--- src/rtl/fwd_pkg.sv ---
// -----------------------------------------------------------------------------
// fwd_pkg
// Shared definitions for the forwarding-source tracker: data/register widths,
// architectural register numbers, the "no register" marker and the hazard FSM
// state encoding. Imported by fwd_slot and fwd_source_tracker.
// -----------------------------------------------------------------------------
package fwd_pkg;

   localparam int REG_NUM_W = 4;
   localparam int DATA_W    = 16;

   localparam logic [REG_NUM_W-1:0] R0_NUM = 4'd0;
   localparam logic [REG_NUM_W-1:0] R1_NUM = 4'd1;
   localparam logic [REG_NUM_W-1:0] R2_NUM = 4'd2;
   localparam logic [REG_NUM_W-1:0] R3_NUM = 4'd3;
   localparam logic [REG_NUM_W-1:0] R4_NUM = 4'd4;
   localparam logic [REG_NUM_W-1:0] R5_NUM = 4'd5;
   localparam logic [REG_NUM_W-1:0] R6_NUM = 4'd6;
   localparam logic [REG_NUM_W-1:0] R7_NUM = 4'd7;
   localparam logic [REG_NUM_W-1:0] PC_NUM = 4'd8;
   localparam logic [REG_NUM_W-1:0] SP_NUM = 4'd9;

   // Published on a slot that carries no register write.
   localparam logic [REG_NUM_W-1:0] NO_REG = 4'hF;

   // Hazard FSM encoding, kept as plain constants for legacy tool flows.
   typedef logic [0:0] fsm_state_t;
   localparam fsm_state_t ST_IDLE  = 1'b0;
   localparam fsm_state_t ST_STALL = 1'b1;

   // Register numbers above SP do not exist; writes to them are dropped.
   function automatic logic is_legal_reg(input logic [REG_NUM_W-1:0] num);
      return num <= SP_NUM;
   endfunction

endpackage : fwd_pkg

--- src/rtl/fwd_slot.sv ---
// -----------------------------------------------------------------------------
// fwd_slot
// One in-flight register-write slot. On an enabled edge it either captures the
// incoming write or, when d_wr is low, loads a bubble (num=NO_REG, value=0).
// Ports:
//   clk, rst_n         clock, asynchronous active-low reset
//   enable             capture strobe; state holds when low
//   d_num/d_value      incoming destination number and value
//   d_wr               incoming write flag (low => bubble)
//   d_is_load          incoming value is (or was) load data
//   num/value          held destination number and value
//   fwd_valid          slot holds a write whose value is final (not a load)
//   load_pend          slot holds a write that is a load
// -----------------------------------------------------------------------------
module fwd_slot
   import fwd_pkg::*;
(
   input  logic                 clk,
   input  logic                 rst_n,
   input  logic                 enable,
   input  logic [REG_NUM_W-1:0] d_num,
   input  logic [DATA_W-1:0]    d_value,
   input  logic                 d_wr,
   input  logic                 d_is_load,
   output logic [REG_NUM_W-1:0] num,
   output logic [DATA_W-1:0]    value,
   output logic                 fwd_valid,
   output logic                 load_pend
);

   logic wr_q;
   logic is_load_q;

   // NOTE: state registers use non-blocking assignments so every slot samples
   // the pre-edge value of its neighbour; blocking here would shift data through
   // both slots in one edge.
   always_ff @(posedge clk or negedge rst_n) begin
      if (!rst_n) begin
         num       <= NO_REG;
         value     <= '0;
         wr_q      <= 1'b0;
         is_load_q <= 1'b0;
      end else if (enable) begin
         if (d_wr) begin
            num       <= d_num;
            value     <= d_value;
            wr_q      <= 1'b1;
            is_load_q <= d_is_load;
         end else begin
            num       <= NO_REG;
            value     <= '0;
            wr_q      <= 1'b0;
            is_load_q <= 1'b0;
         end
      end
   end

   assign fwd_valid = wr_q & ~is_load_q;
   assign load_pend = wr_q &  is_load_q;

endmodule : fwd_slot

--- src/rtl/fwd_source_tracker.sv ---
// -----------------------------------------------------------------------------
// fwd_source_tracker
// Producer side of the ALU-to-ALU forwarding path. Tracks the EX/MEM (slot 1)
// and MEM/WB (slot 2) register writes and publishes them to the forwarding
// unit, and raises stall for load-use hazards forwarding cannot cover.
// Optional feature macro: FWD_STALL_COUNT_EN adds a saturating stall_count.
// Parameters:
//   LOAD_STALL         bubble cycles per load-use hazard, legal 1..3
// Ports:
//   clk, rst_n                         clock, asynchronous active-low reset
//   enable                             pipeline advance (0 = hold everything)
//   flush                              kill the instruction in EX
//   id_src1/2_num, id_src1/2_use       decode-stage sources and read flags
//   ex_dst_num, ex_wr_en, ex_is_load   EX destination, write flag, load flag
//   ex_result                          ALU result
//   mem_load_data                      load data for the load in slot 1
//   old_dst_1_num/_value, fwd_valid_1  slot 1 (Old_Dst_1, M2R1)
//   old_dst_2_num/_value, fwd_valid_2  slot 2 (Old_Dst_2, M2R2)
//   stall                              freeze IF/ID, bubble into EX
//   stall_count                        enabled stall cycles (macro only)
// -----------------------------------------------------------------------------
module fwd_source_tracker
   import fwd_pkg::*;
#(
   parameter int LOAD_STALL = 1
) (
   input  logic                 clk,
   input  logic                 rst_n,
   input  logic                 enable,
   input  logic                 flush,
   input  logic [REG_NUM_W-1:0] id_src1_num,
   input  logic [REG_NUM_W-1:0] id_src2_num,
   input  logic                 id_src1_use,
   input  logic                 id_src2_use,
   input  logic [REG_NUM_W-1:0] ex_dst_num,
   input  logic                 ex_wr_en,
   input  logic                 ex_is_load,
   input  logic [DATA_W-1:0]    ex_result,
   input  logic [DATA_W-1:0]    mem_load_data,
   output logic [REG_NUM_W-1:0] old_dst_1_num,
   output logic [DATA_W-1:0]    old_dst_1_value,
   output logic                 fwd_valid_1,
   output logic [REG_NUM_W-1:0] old_dst_2_num,
   output logic [DATA_W-1:0]    old_dst_2_value,
   output logic                 fwd_valid_2,
   output logic                 stall
`ifdef FWD_STALL_COUNT_EN
   ,
   output logic [15:0]          stall_count
`endif
);

   // The detection cycle is one stall cycle; STALL covers the remaining ones.
   localparam logic [1:0] CNT_INIT = (LOAD_STALL > 1) ? 2'(LOAD_STALL - 2) : 2'd0;

   // ---------------------------------------------------------------- slots
   logic ex_wr_flag;
   logic s1_load_pend;
   logic s2_fwd;
   logic s2_load_pend;
   logic [DATA_W-1:0] s2_value_in;

   assign ex_wr_flag = ex_wr_en && is_legal_reg(ex_dst_num) && !flush;

   fwd_slot u_slot1 (
      .clk       (clk),
      .rst_n     (rst_n),
      .enable    (enable),
      .d_num     (ex_dst_num),
      .d_value   (ex_result),
      .d_wr      (ex_wr_flag),
      .d_is_load (ex_is_load),
      .num       (old_dst_1_num),
      .value     (old_dst_1_value),
      .fwd_valid (fwd_valid_1),
      .load_pend (s1_load_pend)
   );

   // A load leaving slot 1 picks up its memory data on the same edge.
   assign s2_value_in = s1_load_pend ? mem_load_data : old_dst_1_value;

   fwd_slot u_slot2 (
      .clk       (clk),
      .rst_n     (rst_n),
      .enable    (enable),
      .d_num     (old_dst_1_num),
      .d_value   (s2_value_in),
      .d_wr      (fwd_valid_1 | s1_load_pend),
      .d_is_load (s1_load_pend),
      .num       (old_dst_2_num),
      .value     (old_dst_2_value),
      .fwd_valid (s2_fwd),
      .load_pend (s2_load_pend)
   );

   // Load data is resolved by slot 2, so any write held there is forwardable.
   assign fwd_valid_2 = s2_fwd | s2_load_pend;

   // ---------------------------------------------------------------- hazard FSM
   fsm_state_t state, state_nxt;
   logic [1:0] cnt, cnt_nxt;
   logic       src_hit;
   logic       hazard;

   assign src_hit = (id_src1_use && (id_src1_num == ex_dst_num)) ||
                    (id_src2_use && (id_src2_num == ex_dst_num));

   assign hazard = (state == ST_IDLE) && ex_is_load && ex_wr_en &&
                   is_legal_reg(ex_dst_num) && src_hit && !flush;

   // Mealy in the detection cycle, state-driven for the remaining cycles.
   assign stall = hazard || (state == ST_STALL);

   // NOTE: every always_comb output gets a default first so no path leaves it
   // unassigned, which would otherwise infer a latch.
   always_comb begin
      state_nxt = state;
      cnt_nxt   = cnt;
      if (flush) begin
         state_nxt = ST_IDLE;
         cnt_nxt   = 2'd0;
      end else if (state == ST_STALL) begin
         if (cnt == 2'd0) state_nxt = ST_IDLE;
         else             cnt_nxt   = cnt - 2'd1;
      end else if (hazard && (LOAD_STALL > 1)) begin
         state_nxt = ST_STALL;
         cnt_nxt   = CNT_INIT;
      end
   end

   always_ff @(posedge clk or negedge rst_n) begin
      if (!rst_n) begin
         state <= ST_IDLE;
         cnt   <= 2'd0;
      end else if (enable) begin
         state <= state_nxt;
         cnt   <= cnt_nxt;
      end
   end

`ifdef FWD_STALL_COUNT_EN
   // Saturating count of stall cycles on which the pipeline actually advanced.
   always_ff @(posedge clk or negedge rst_n) begin
      if (!rst_n) begin
         stall_count <= 16'h0000;
      end else if (enable && stall && (stall_count != 16'hFFFF)) begin
         stall_count <= stall_count + 16'h0001;
      end
   end
`endif

endmodule : fwd_source_tracker

--- config.mk ---
export PLATFORM = ihp-sg13g2
export DESIGN_NAME = fwd_source_tracker
export DESIGN_NICKNAME = d
export VERILOG_FILES = /design/src/rtl/fwd_pkg.sv /design/src/rtl/fwd_slot.sv /design/src/rtl/fwd_source_tracker.sv
export SDC_FILE = /design/constraint.sdc
export NUM_CORES = 1
export LEC_CHECK = 0
export ABC_AREA = 1
export BUFFER_PORTS_ARGS = -buffer_cell sg13g2_buf_2
export CORE_ASPECT_RATIO = 1.1
export CORE_MARGIN = 25
export CORE_UTILIZATION = 40
export CTS_CLUSTER_SIZE = 7
export DETAILED_ROUTE_END_ITERATION = 8
export GPL_ROUTABILITY_DRIVEN = 0
export PLACE_DENSITY = 0.68
export SLEW_MARGIN = 25
export SYNTH_ARGS = -nofsm -noshare
export SYNTH_HDL_FRONTEND = slang
export SYNTH_SLANG_ARGS = --single-unit
--- constraint.sdc ---
create_clock -name clk -period 1 [get_ports clk]
set_input_delay 0.05 -clock clk [delete_from_list [all_inputs] [get_ports clk]]
set_output_delay 0.05 -clock clk [all_outputs]
set_load 0.03 [all_outputs]
==> results of run 1 <==
[registers in the layout, summed over array words and instances (netlist names)]
name               count
u_slot1.value         16
u_slot2.value         16
u_slot1.num            4
u_slot2.num            4
cnt                    2
state                  1
u_slot1.is_load_q      1
u_slot1.wr_q           1
u_slot2.wr_q           1
[cells in the mapped netlist, drive strengths merged]
library cell	number
o21ai	30
mux2	1
inv	36
a22oi	16
dfrbpq	46
xor2	3
and2	1
buf	10
nor2	25
a21oi	19
nand3	4
xnor2	1
nand2	37
nand4	1
nor2b	1
[per-layer routing]
layer	global-route usage	wire length [um]
Metal5	0	0
Metal4	0.00309	215
Metal3	0.102	4600
Metal2	0.142	4800
[worst max-delay path, delay by kind of cell, from the launching register on]
kind / cells / cell delay [ns]
AND/OR/NAND/NOR: 1 / 0.07
buffers and inverters: 3 / 0.33
flip-flops: 1 / 0.23
[area by class of cell]
type / count / area share
Clock inverter: 2 / 0.00209
Timing Repair Buffer: 139 / 0.264
Sequential cell: 46 / 0.433
Clock buffer: 9 / 0.0251
Inverter: 36 / 0.0397
Multi-Input combinational cell: 139 / 0.236
[how the worst max path moves through the flow]
stage	end	slack, ns
after global placement	u_slot2.value[14]$_DFFE_PN0P_	0.17
after floorplan	u_slot2.value[10]$_DFFE_PN0P_	0.27
after detailed placement	u_slot2.value[11]$_DFFE_PN0P_	0.12
after global routing	u_slot2.value[11]$_DFFE_PN0P_	0.005
after CTS	fwd_valid_1	0.01
final	fwd_valid_1	0.09
[stage by stage]
stage | instances | hold slack [ns] | setup slack (ns)
floorplan | 231 | 0.131 | 0.267
global placement | 339 | 0.212 | 0.172
detailed placement | 339 | 0.227 | 0.123
CTS | 371 | 0.0186 | 0.0120
global route | 371 | 0.0141 | 0.00496
finish | 371 | 0.0346 | 0.0936
[power by group]
part / total [mW] / internal, mW / switching (mW)
logic: 0.464 / 0.201 / 0.263
registers: 2.63 / 2.59 / 0.0405
clock network: 0.725 / 0.337 / 0.389
total: 3.82 / 3.13 / 0.692
[cell families after synthesis]
| logic type | count (synthesis) | synth area share |
|---|---|---|
| compound gates | 65 | 0.162 |
| xor+xnor | 4 | 0.0151 |
| buf+inv | 46 | 0.0956 |
| flops | 46 | 0.585 |
| mux | 1 | 0.00471 |
| simple gates | 69 | 0.138 |
[timing repair]
action	4_1_cts	5_1_grt
resized for setup	0	1
hold buffers	21	0
endpoints found under the hold margin	21	0
endpoints found under the setup margin	0	1
==> reports/results.ini, run 1 <==
[die]
initial_utilization = 0.421
core_um2 = 9150
rows = 26
die_w_um = 144
ios = 95
dieArea_um2 = 22000
die_h_um = 153
tapCellCount = 0

[cts]
cts_root_buf = buf_4
clock_latency_ns = 0.23
cts_made_buffers = 9
cts_tree = done
clock_path_buffers = 2
cts.sinks = 46
cts.htree.levels = 3
clk_pin_slew_worst_paths_ns = 0.05
postCtsSetupRepairBufs = 0

[worst_setup_path]
cp.arrival_ns = 0.86
criticalPathCategory = flop to output pin
critPathMostFrequentCell = buf_2
setup.worst_path.end_class = output pin
critical-path-slowest-cell = dfrbpq_1
cp_max_fo = 8
crit_required_ns = 0.95
rr_endpoint = u_slot2.value[11]$_DFFE_PN0P_
cp-start-kind = flop
cpPeakStageDelay_ns = 0.23
crit_start = u_slot1.wr_q$_DFFE_PN0P_
ff2ff_setup_slack_ns = 0.11
r2r-start = u_slot1.wr_q$_DFFE_PN0P_
reg2reg_depth = 5
crit_chain = inv_4 > nor2_2 > buf_2 > buf_2

[synthesis]
syn_area_per_cell_um2 = 16.7
synth_area_leaders = dfrbpq_1 59%, o21ai_1 7.1%, nand2_1 6.6%
ys_ff_latch = 46
syn_inst = 231
netlist_area_um2 = 3850
syn_nets = 283
ys_seq_area_frac = 0.585
synth_area_leader_cell = dfrbpq_1
ys_types = 23
yosys.area.top_type_share = 0.585
yosysWarnings = 1

[layout]
syn_to_final_growth_pct = 35.1
final_common_cell = buf_2
drive_above_1_share = 0.307
final_area_um2 = 5210
final_cell_mix = 96 x buf_2, 46 x dfrbpq_1, 35 x nand2_1
fin_nets = 423
multi_input_area_um2 = 1230
diodes = 0
final_core_util = 0.569
num-fill-cells = 526
seqCellArea_um2 = 2250

[place]
hpwl_mm = 7.75
portBuffers = 94
dpl_cell_area_um2 = 4720

[worst_hold_path]
hold_path_end = u_slot2.value[9]$_DFFE_PN0P_
worstHoldStart = mem_load_data[9]
worstHoldPathCells = 3
hp-class = input pin to flop

[detailed_routing]
drt_iter0_drc = 90
drtPass1Iterations = 4
vias = 1978
remaining_drc_errors = 0
ant_nets = 0
routed_wl_mm = 9.61
wl_per_cell_um = 25.9
drt-vias-per-instance = 5.33

[timing]
tns_ns = 0
finalSetupViolCount = 0
rsz0062_at_grt = no
drv_slew = 0
period_share = 0.906
tightest_slew_ns = 0.220
period_minus_slack_ns = 0.906
finClkSkew_ns = 0.00465
hold_violations = 0
max_freq_mhz = 1100
slew_headroom = 0.912
drv_fanout = 0

[global_route]
grtUsageTotal = 0.0609
grt_max_degree = 9
grt_pass1_vias = 2134
antenna_found_initial = 0
grt_pass1_wl_mm = 14.5
overflow = 0

[run]
maxCapViolCount = 0

[pwr]
ir_worst_vdd_uv = 5230
leakage_nw = 274
p_total_mw = 3.82
power.density_nw_per_um2 = 735

[outcome]
status = finished clean

Power figures use the tool's default switching activity.
==> run 2, diff against run 1 <==
- CORE_UTILIZATION: 40 -> 49
- PLACE_DENSITY: 0.68 -> 0.81
==> run 2 against run 1 <==
Routed wire length up 0.55%. Power is 0.20% higher. Core utilization is 12 points higher. First-iteration DRC count rose by 22%. Non-clock buffer count rose by 1. Clock power is essentially flat. Register-to-register slack better by 0.03 ns. Sequential share of layout area decreased by 0.18 points. Sequential cell count stayed put. Critical path type unchanged.
==> reports/results.ini, run 2 (synthesis results as in run 1) <==
[outcome]
status = finished clean

[place]
hpwl_mm = 7.35  ; -5.1%
dp.cells = 338  ; -0.29%
portBuffers = 94  ; unchanged

[timing]
drv_slew = 0  ; unchanged
finClkSkew_ns = 0.00315  ; -0.00150 ns
slew_headroom = 0.916  ; +0.00347
hold_violations = 0  ; unchanged
period_share = 0.912  ; +0.00569
tns_ns = 0  ; unchanged
tightest_slew_ns = 0.212  ; -0.00870 ns
period_minus_slack_ns = 0.912  ; +0.00569 ns
drv_fanout = 0  ; unchanged
finalSetupViolCount = 0  ; unchanged
rsz0062_at_grt = no
max_freq_mhz = 1100  ; -0.62%

[die]
ios = 95  ; unchanged
tapCellCount = 0  ; unchanged
die_h_um = 143  ; -6.5%
rows = 24  ; -7.7%
initial_utilization = 0.505  ; +0.0846
core_um2 = 7620  ; -17%
die_w_um = 135  ; -6.3%
dieArea_um2 = 19200  ; -12%

[layout]
final_core_util = 0.686  ; +0.117
syn_to_final_growth_pct = 35.7
fin_nets = 424  ; +0.24%
diodes = 0  ; unchanged
stdcell_count = 372  ; +0.27%
drive_above_1_share = 0.320  ; +0.0126
final_cell_mix = 100 x buf_2, 46 x dfrbpq_1, 35 x nand2_1
final_common_cell = buf_2
largestRegisters = u_slot1.value x16, u_slot2.value x16

[detailed_routing]
routed_wl_mm = 9.66  ; +0.55%
ant_nets = 0  ; unchanged
remaining_drc_errors = 0  ; unchanged
drt-vias-per-instance = 5.43  ; +1.8%
wl_per_cell_um = 26.0  ; +0.28%
vias = 2020  ; +2.1%
drtPass1Iterations = 4  ; unchanged
drt_iter0_drc = 110  ; +22%

[cts]
clock_latency_ns = 0.22  ; about the same
cts.htree.levels = 3  ; unchanged
cts_tree = done
clk_pin_slew_worst_paths_ns = 0.04  ; about the same
clock_path_buffers = 2  ; unchanged
cts_root_buf = buf_4
cts_made_buffers = 9  ; unchanged
cts.sinks = 46  ; unchanged

[worst_setup_path]
cp-start-kind = flop
crit_required_ns = 0.95  ; about the same
cp_max_fo = 8  ; unchanged
setup.worst_path.end_class = output pin
criticalPathCategory = flop to output pin
cp.arrival_ns = 0.86  ; about the same

[global_route]
grt_pass1_vias = 2007  ; -6.0%
grtUsageTotal = 0.0690  ; +0.00810
grt.busiest_layer = Metal2
grt_use_metal3 = 0.101  ; -0.000836
grt_pass1_wl_mm = 14.1  ; -2.4%
overflow = 0  ; unchanged
antenna_found_initial = 0  ; unchanged
metal2_usage = 0.185  ; +0.0427
grt_use_metal4 = 0  ; -0.00309
grt_max_degree = 9  ; unchanged

[pwr]
pwr-share-clk = 0.189  ; about the same
leakage_nw = 183  ; -33%
intPower_mw = 3.14  ; +0.19%
p_sw_mw = 0.693  ; +0.23%
swShare = 0.181  ; about the same
pwr-share-comb = 0.123  ; +0.002
power.density_nw_per_um2 = 733  ; -0.22%
pwr-share-seq = 0.687  ; -0.002
ir_worst_vdd_uv = 6920  ; +32%

[run]
maxCapViolCount = 0  ; unchanged

[worst_hold_path]
hp-class = input pin to flop

## run 2: cell count changes in the layout (fill, tap and decap cells not counted)
cell           delta
buf_2             +4
buf_1             -3
buf_8             +1
dlygate4sd3_1     -1
## run 2: area by class of cell
class	count	area, um^2
clock inverter	2	10.9
clock buffer	9	131
fill	387	2390
multi-input combinational	139	1230
timing repair buffer	140	1400
sequential	46	2250
inverter	36	207
## run 2: worst paths after layout
kind	startpoint	end	slack, ns	depth (start not counted)
min	ex_wr_en	u_slot1.num[3]$_DFFE_PN1P_	0.01	3
max reg2reg	u_slot1.wr_q$_DFFE_PN0P_	u_slot2.value[14]$_DFFE_PN0P_	0.14	5
min reg2reg	cnt[1]$_DFFE_PN0P_	cnt[1]$_DFFE_PN0P_	0.29	2
max	u_slot1.wr_q$_DFFE_PN0P_	fwd_valid_1	0.09	4
max in group asynchronous	rst_n	u_slot1.value[13]$_DFFE_PN0P_	0.58	3
min in group asynchronous	rst_n	u_slot2.num[2]$_DFFE_PN1P_	0.05	1
## run 2: timing repair
item	CTS	global route
hold endpoints to repair	19	1
setup buffers	0	3
hold buffers	19	1
endpoints found under the setup margin	0	1
gates resized for setup	0	2
## run 2: power by group through the flow
stage,Clock (mW),Sequential [mW],Combinational [mW]
after CTS,0.736,2.63,0.461
after detailed placement,0,2.66,0.413
after global routing,0.809,2.64,0.513
after global placement,0,2.66,0.406
after floorplan,0,2.73,0.140
final,0.726,2.63,0.472
## run 2: layer usage
metal	wire length (um)	up-vias
Metal5	0	-
Metal4	251	0
Metal3	4160	60
Metal2	5250	895
Metal1	-	1065
## run 2: stage by stage
stage	power [mW]	hold slack [ns]	setup WS (ns)	area, um^2
6_report	3.83	0.0128	0.0879	5230
5_1_grt	3.96	0.000379	0.0130	5230
4_1_cts	3.83	0.00355	0.0305	5170
3_5_place_dp	3.08	0.210	0.160	4720
3_3_place_gp	3.07	0.211	0.192	4720
2_1_floorplan	2.87	0.131	0.267	3850
## run 2: worst max-delay path, cell delays in order (launching register included)
cell      delay, ns
dfrbpq_1       0.22
inv_4          0.04
nor2_2         0.14
buf_8          0.13
buf_2          0.11
==> run 3, diff against run 2 <==
- CORE_UTILIZATION: 49 -> 39
- PLACE_DENSITY: 0.81 -> 0.67
==> run 3 against run 2 <==
Register-to-register slack improved by 0.04 ns. Sequential cell count did not move. Combinational power fell by 1%. Critical path type unchanged. Largest power group unchanged. Highest routed layer unchanged.
==> reports/results.ini, run 3 (synthesis results as in run 1) <==
[outcome]
status = finished clean

[detailed_routing]
remaining_drc_errors = 0  ; unchanged
wl_per_cell_um = 25.6  ; -1.6%
drtPass1Iterations = 4  ; unchanged
ant_nets = 0  ; unchanged
drt-vias-per-instance = 5.24  ; -3.5%
routed_wl_mm = 9.46  ; -2.1%
vias = 1939  ; -4.0%
drt_iter0_drc = 168  ; +53%

[die]
tapCellCount = 0  ; unchanged
core_um2 = 9600  ; +26%
die_w_um = 145  ; +7.6%
rows = 27  ; +13%
ios = 95  ; unchanged
initial_utilization = 0.401  ; -0.104
dieArea_um2 = 22300  ; +16%
die_h_um = 154  ; +7.9%

[worst_setup_path]
criticalPathCategory = flop to output pin
cp_max_fo = 8  ; unchanged
r2r-start = u_slot1.wr_q$_DFFE_PN0P_
worst-path-buf-inv = 3  ; unchanged
crit_required_ns = 0.95  ; about the same
crit_start = u_slot1.wr_q$_DFFE_PN0P_
cp_top_family = buffers and inverters
crit_chain = inv_4 > nor2_2 > buf_2 > buf_2
setup.worst_path.end_class = output pin
cpPeakStageDelay_ns = 0.22  ; about the same
cp.arrival_ns = 0.87  ; about the same
critical-path-slowest-cell = dfrbpq_1
cp-start-kind = flop
critPathMostFrequentCell = buf_2

[cts]
cts_tree = done
cts.sinks = 46  ; unchanged
cts.htree.levels = 3  ; unchanged
cts_made_buffers = 9  ; unchanged
postCtsSetupRepairBufs = 0  ; unchanged
clk_pin_slew_worst_paths_ns = 0.04  ; about the same
clock_latency_ns = 0.23  ; about the same
clock_path_buffers = 2  ; unchanged
cts_root_buf = buf_4

[timing]
hold_violations = 0  ; unchanged
rsz0062_at_grt = no
tns_ns = 0  ; unchanged
finClkSkew_ns = 0.00768  ; +0.00453 ns
drv_slew = 0  ; unchanged
max_freq_mhz = 1090  ; -0.45%
finalSetupViolCount = 0  ; unchanged
worst_slack_ns = 0.0838  ; -0.00415 ns
slew_headroom = 0.913  ; -0.00248
tightest_slew_ns = 0.218  ; +0.00622 ns
period_minus_slack_ns = 0.916  ; +0.00415 ns
period_share = 0.916  ; +0.00415
drv_fanout = 0  ; unchanged

[pwr]
power.density_nw_per_um2 = 733  ; about the same
ir_worst_vdd_uv = 7090  ; +2.4%
pwr-share-clk = 0.191  ; +0.002
p_total_mw = 3.83  ; about the same
p_sw_mw = 0.692  ; -0.21%
intPower_mw = 3.14  ; about the same
leakage_nw = 305  ; +67%
swShare = 0.181  ; -0.000223
pwr-share-seq = 0.688  ; about the same
pwr-share-comb = 0.122  ; about the same

[place]
post-place-ws_ns = 0.160  ; -0.000352 ns
portBuffers = 94  ; unchanged
hpwl_mm = 7.70  ; +4.8%

[layout]
syn_to_final_growth_pct = 35.6  ; about the same
seqCellArea_um2 = 2250  ; unchanged
drive_above_1_share = 0.327  ; +0.00713
final_common_cell = buf_2
final_cell_mix = 99 x buf_2, 46 x dfrbpq_1, 35 x nand2_1
num-fill-cells = 552  ; +43%
multi_input_area_um2 = 1230  ; unchanged
fin_nets = 422  ; -0.47%
diodes = 0  ; unchanged
largestRegisters = u_slot1.value x16, u_slot2.value x16

[global_route]
grt_pass1_vias = 2062  ; +2.7%
metal2_usage = 0.147  ; -0.0382
overflow = 0  ; unchanged
grt_pass1_wl_mm = 14.2  ; +0.56%
antenna_found_initial = 0  ; unchanged
grt.busiest_layer = Metal2
grtUsageTotal = 0.0576  ; -0.0113
grt_use_metal3 = 0.0895  ; -0.0117
grt_use_metal4 = 0.00144  ; +0.00144
grt_max_degree = 9  ; unchanged

[run]
maxCapViolCount = 0  ; unchanged

[worst_hold_path]
hp-class = input pin to flop
worstHoldStart = ex_result[11]

==> run 3: changes by cell type in the layout (fill, tap and decap cells not counted) <==
cell	before	now
buf_1	19	16
buf_2	100	99
buf_4	9	12
dlygate4sd3_1	20	19
==> run 3: final timing paths <==
path / cells past startpoint / endpoint / slack [ns]
max: 4 / fwd_valid_1 / 0.08
max reg2reg: 5 / u_slot2.value[13]$_DFFE_PN0P_ / 0.18
min reg2reg: 2 / cnt[1]$_DFFE_PN0P_ / 0.28
max in group asynchronous: 3 / u_slot2.value[10]$_DFFE_PN0P_ / 0.58
min in group asynchronous: 1 / u_slot2.value[0]$_DFFE_PN0P_ / 0.05
min: 3 / u_slot1.value[11]$_DFFE_PN0P_ / 0.01
==> run 3: layer usage <==
layer,share of wire,wire length (um)
Metal2,0.56,5270
Metal3,0.43,4070
Metal4,0.013,120
Metal5,0,0
==> run 3: cell type report <==
| class | count | area share |
|---|---|---|
| Sequential cell | 46 | 0.431 |
| Inverter | 36 | 0.0396 |
| Clock buffer | 9 | 0.0250 |
| Clock inverter | 2 | 0.00208 |
| Multi-Input combinational cell | 139 | 0.235 |
| Timing Repair Buffer | 138 | 0.266 |
==> run 3: worst min-delay path, delay by kind of cell <==
family,cells,cell delay [ns]
AO/OA/AOI/OAI,1,0.06
buffers and inverters,2,0.10
==> run 3: what timing repair did <==
action	4_1_cts	5_1_grt
endpoints found under the setup margin	1	0
endpoints found under the hold margin	18	1
gates resized for setup	1	0
hold buffers	18	1
==> run 3: power groups by stage <==
stage / registers, mW / clock network, mW / logic (mW)
global placement: 2.66 / 0 / 0.418
detailed placement: 2.66 / 0 / 0.425
CTS: 2.63 / 0.747 / 0.469
global route: 2.64 / 0.822 / 0.510
finish: 2.63 / 0.730 / 0.466
floorplan: 2.73 / 0 / 0.140
==> run 3: metrics by stage <==
step | hold slack, ns | instances | instance area, um^2 | utilization
after global placement | 0.212 | 340 | 4770 | 0.497
final | 0.0139 | 370 | 5220 | 0.544
after floorplan | 0.131 | 231 | 3850 | -
after global routing | 0.00630 | 370 | 5220 | 0.544
after CTS | 0.00373 | 369 | 5210 | 0.542
after detailed placement | 0.219 | 340 | 4770 | 0.497
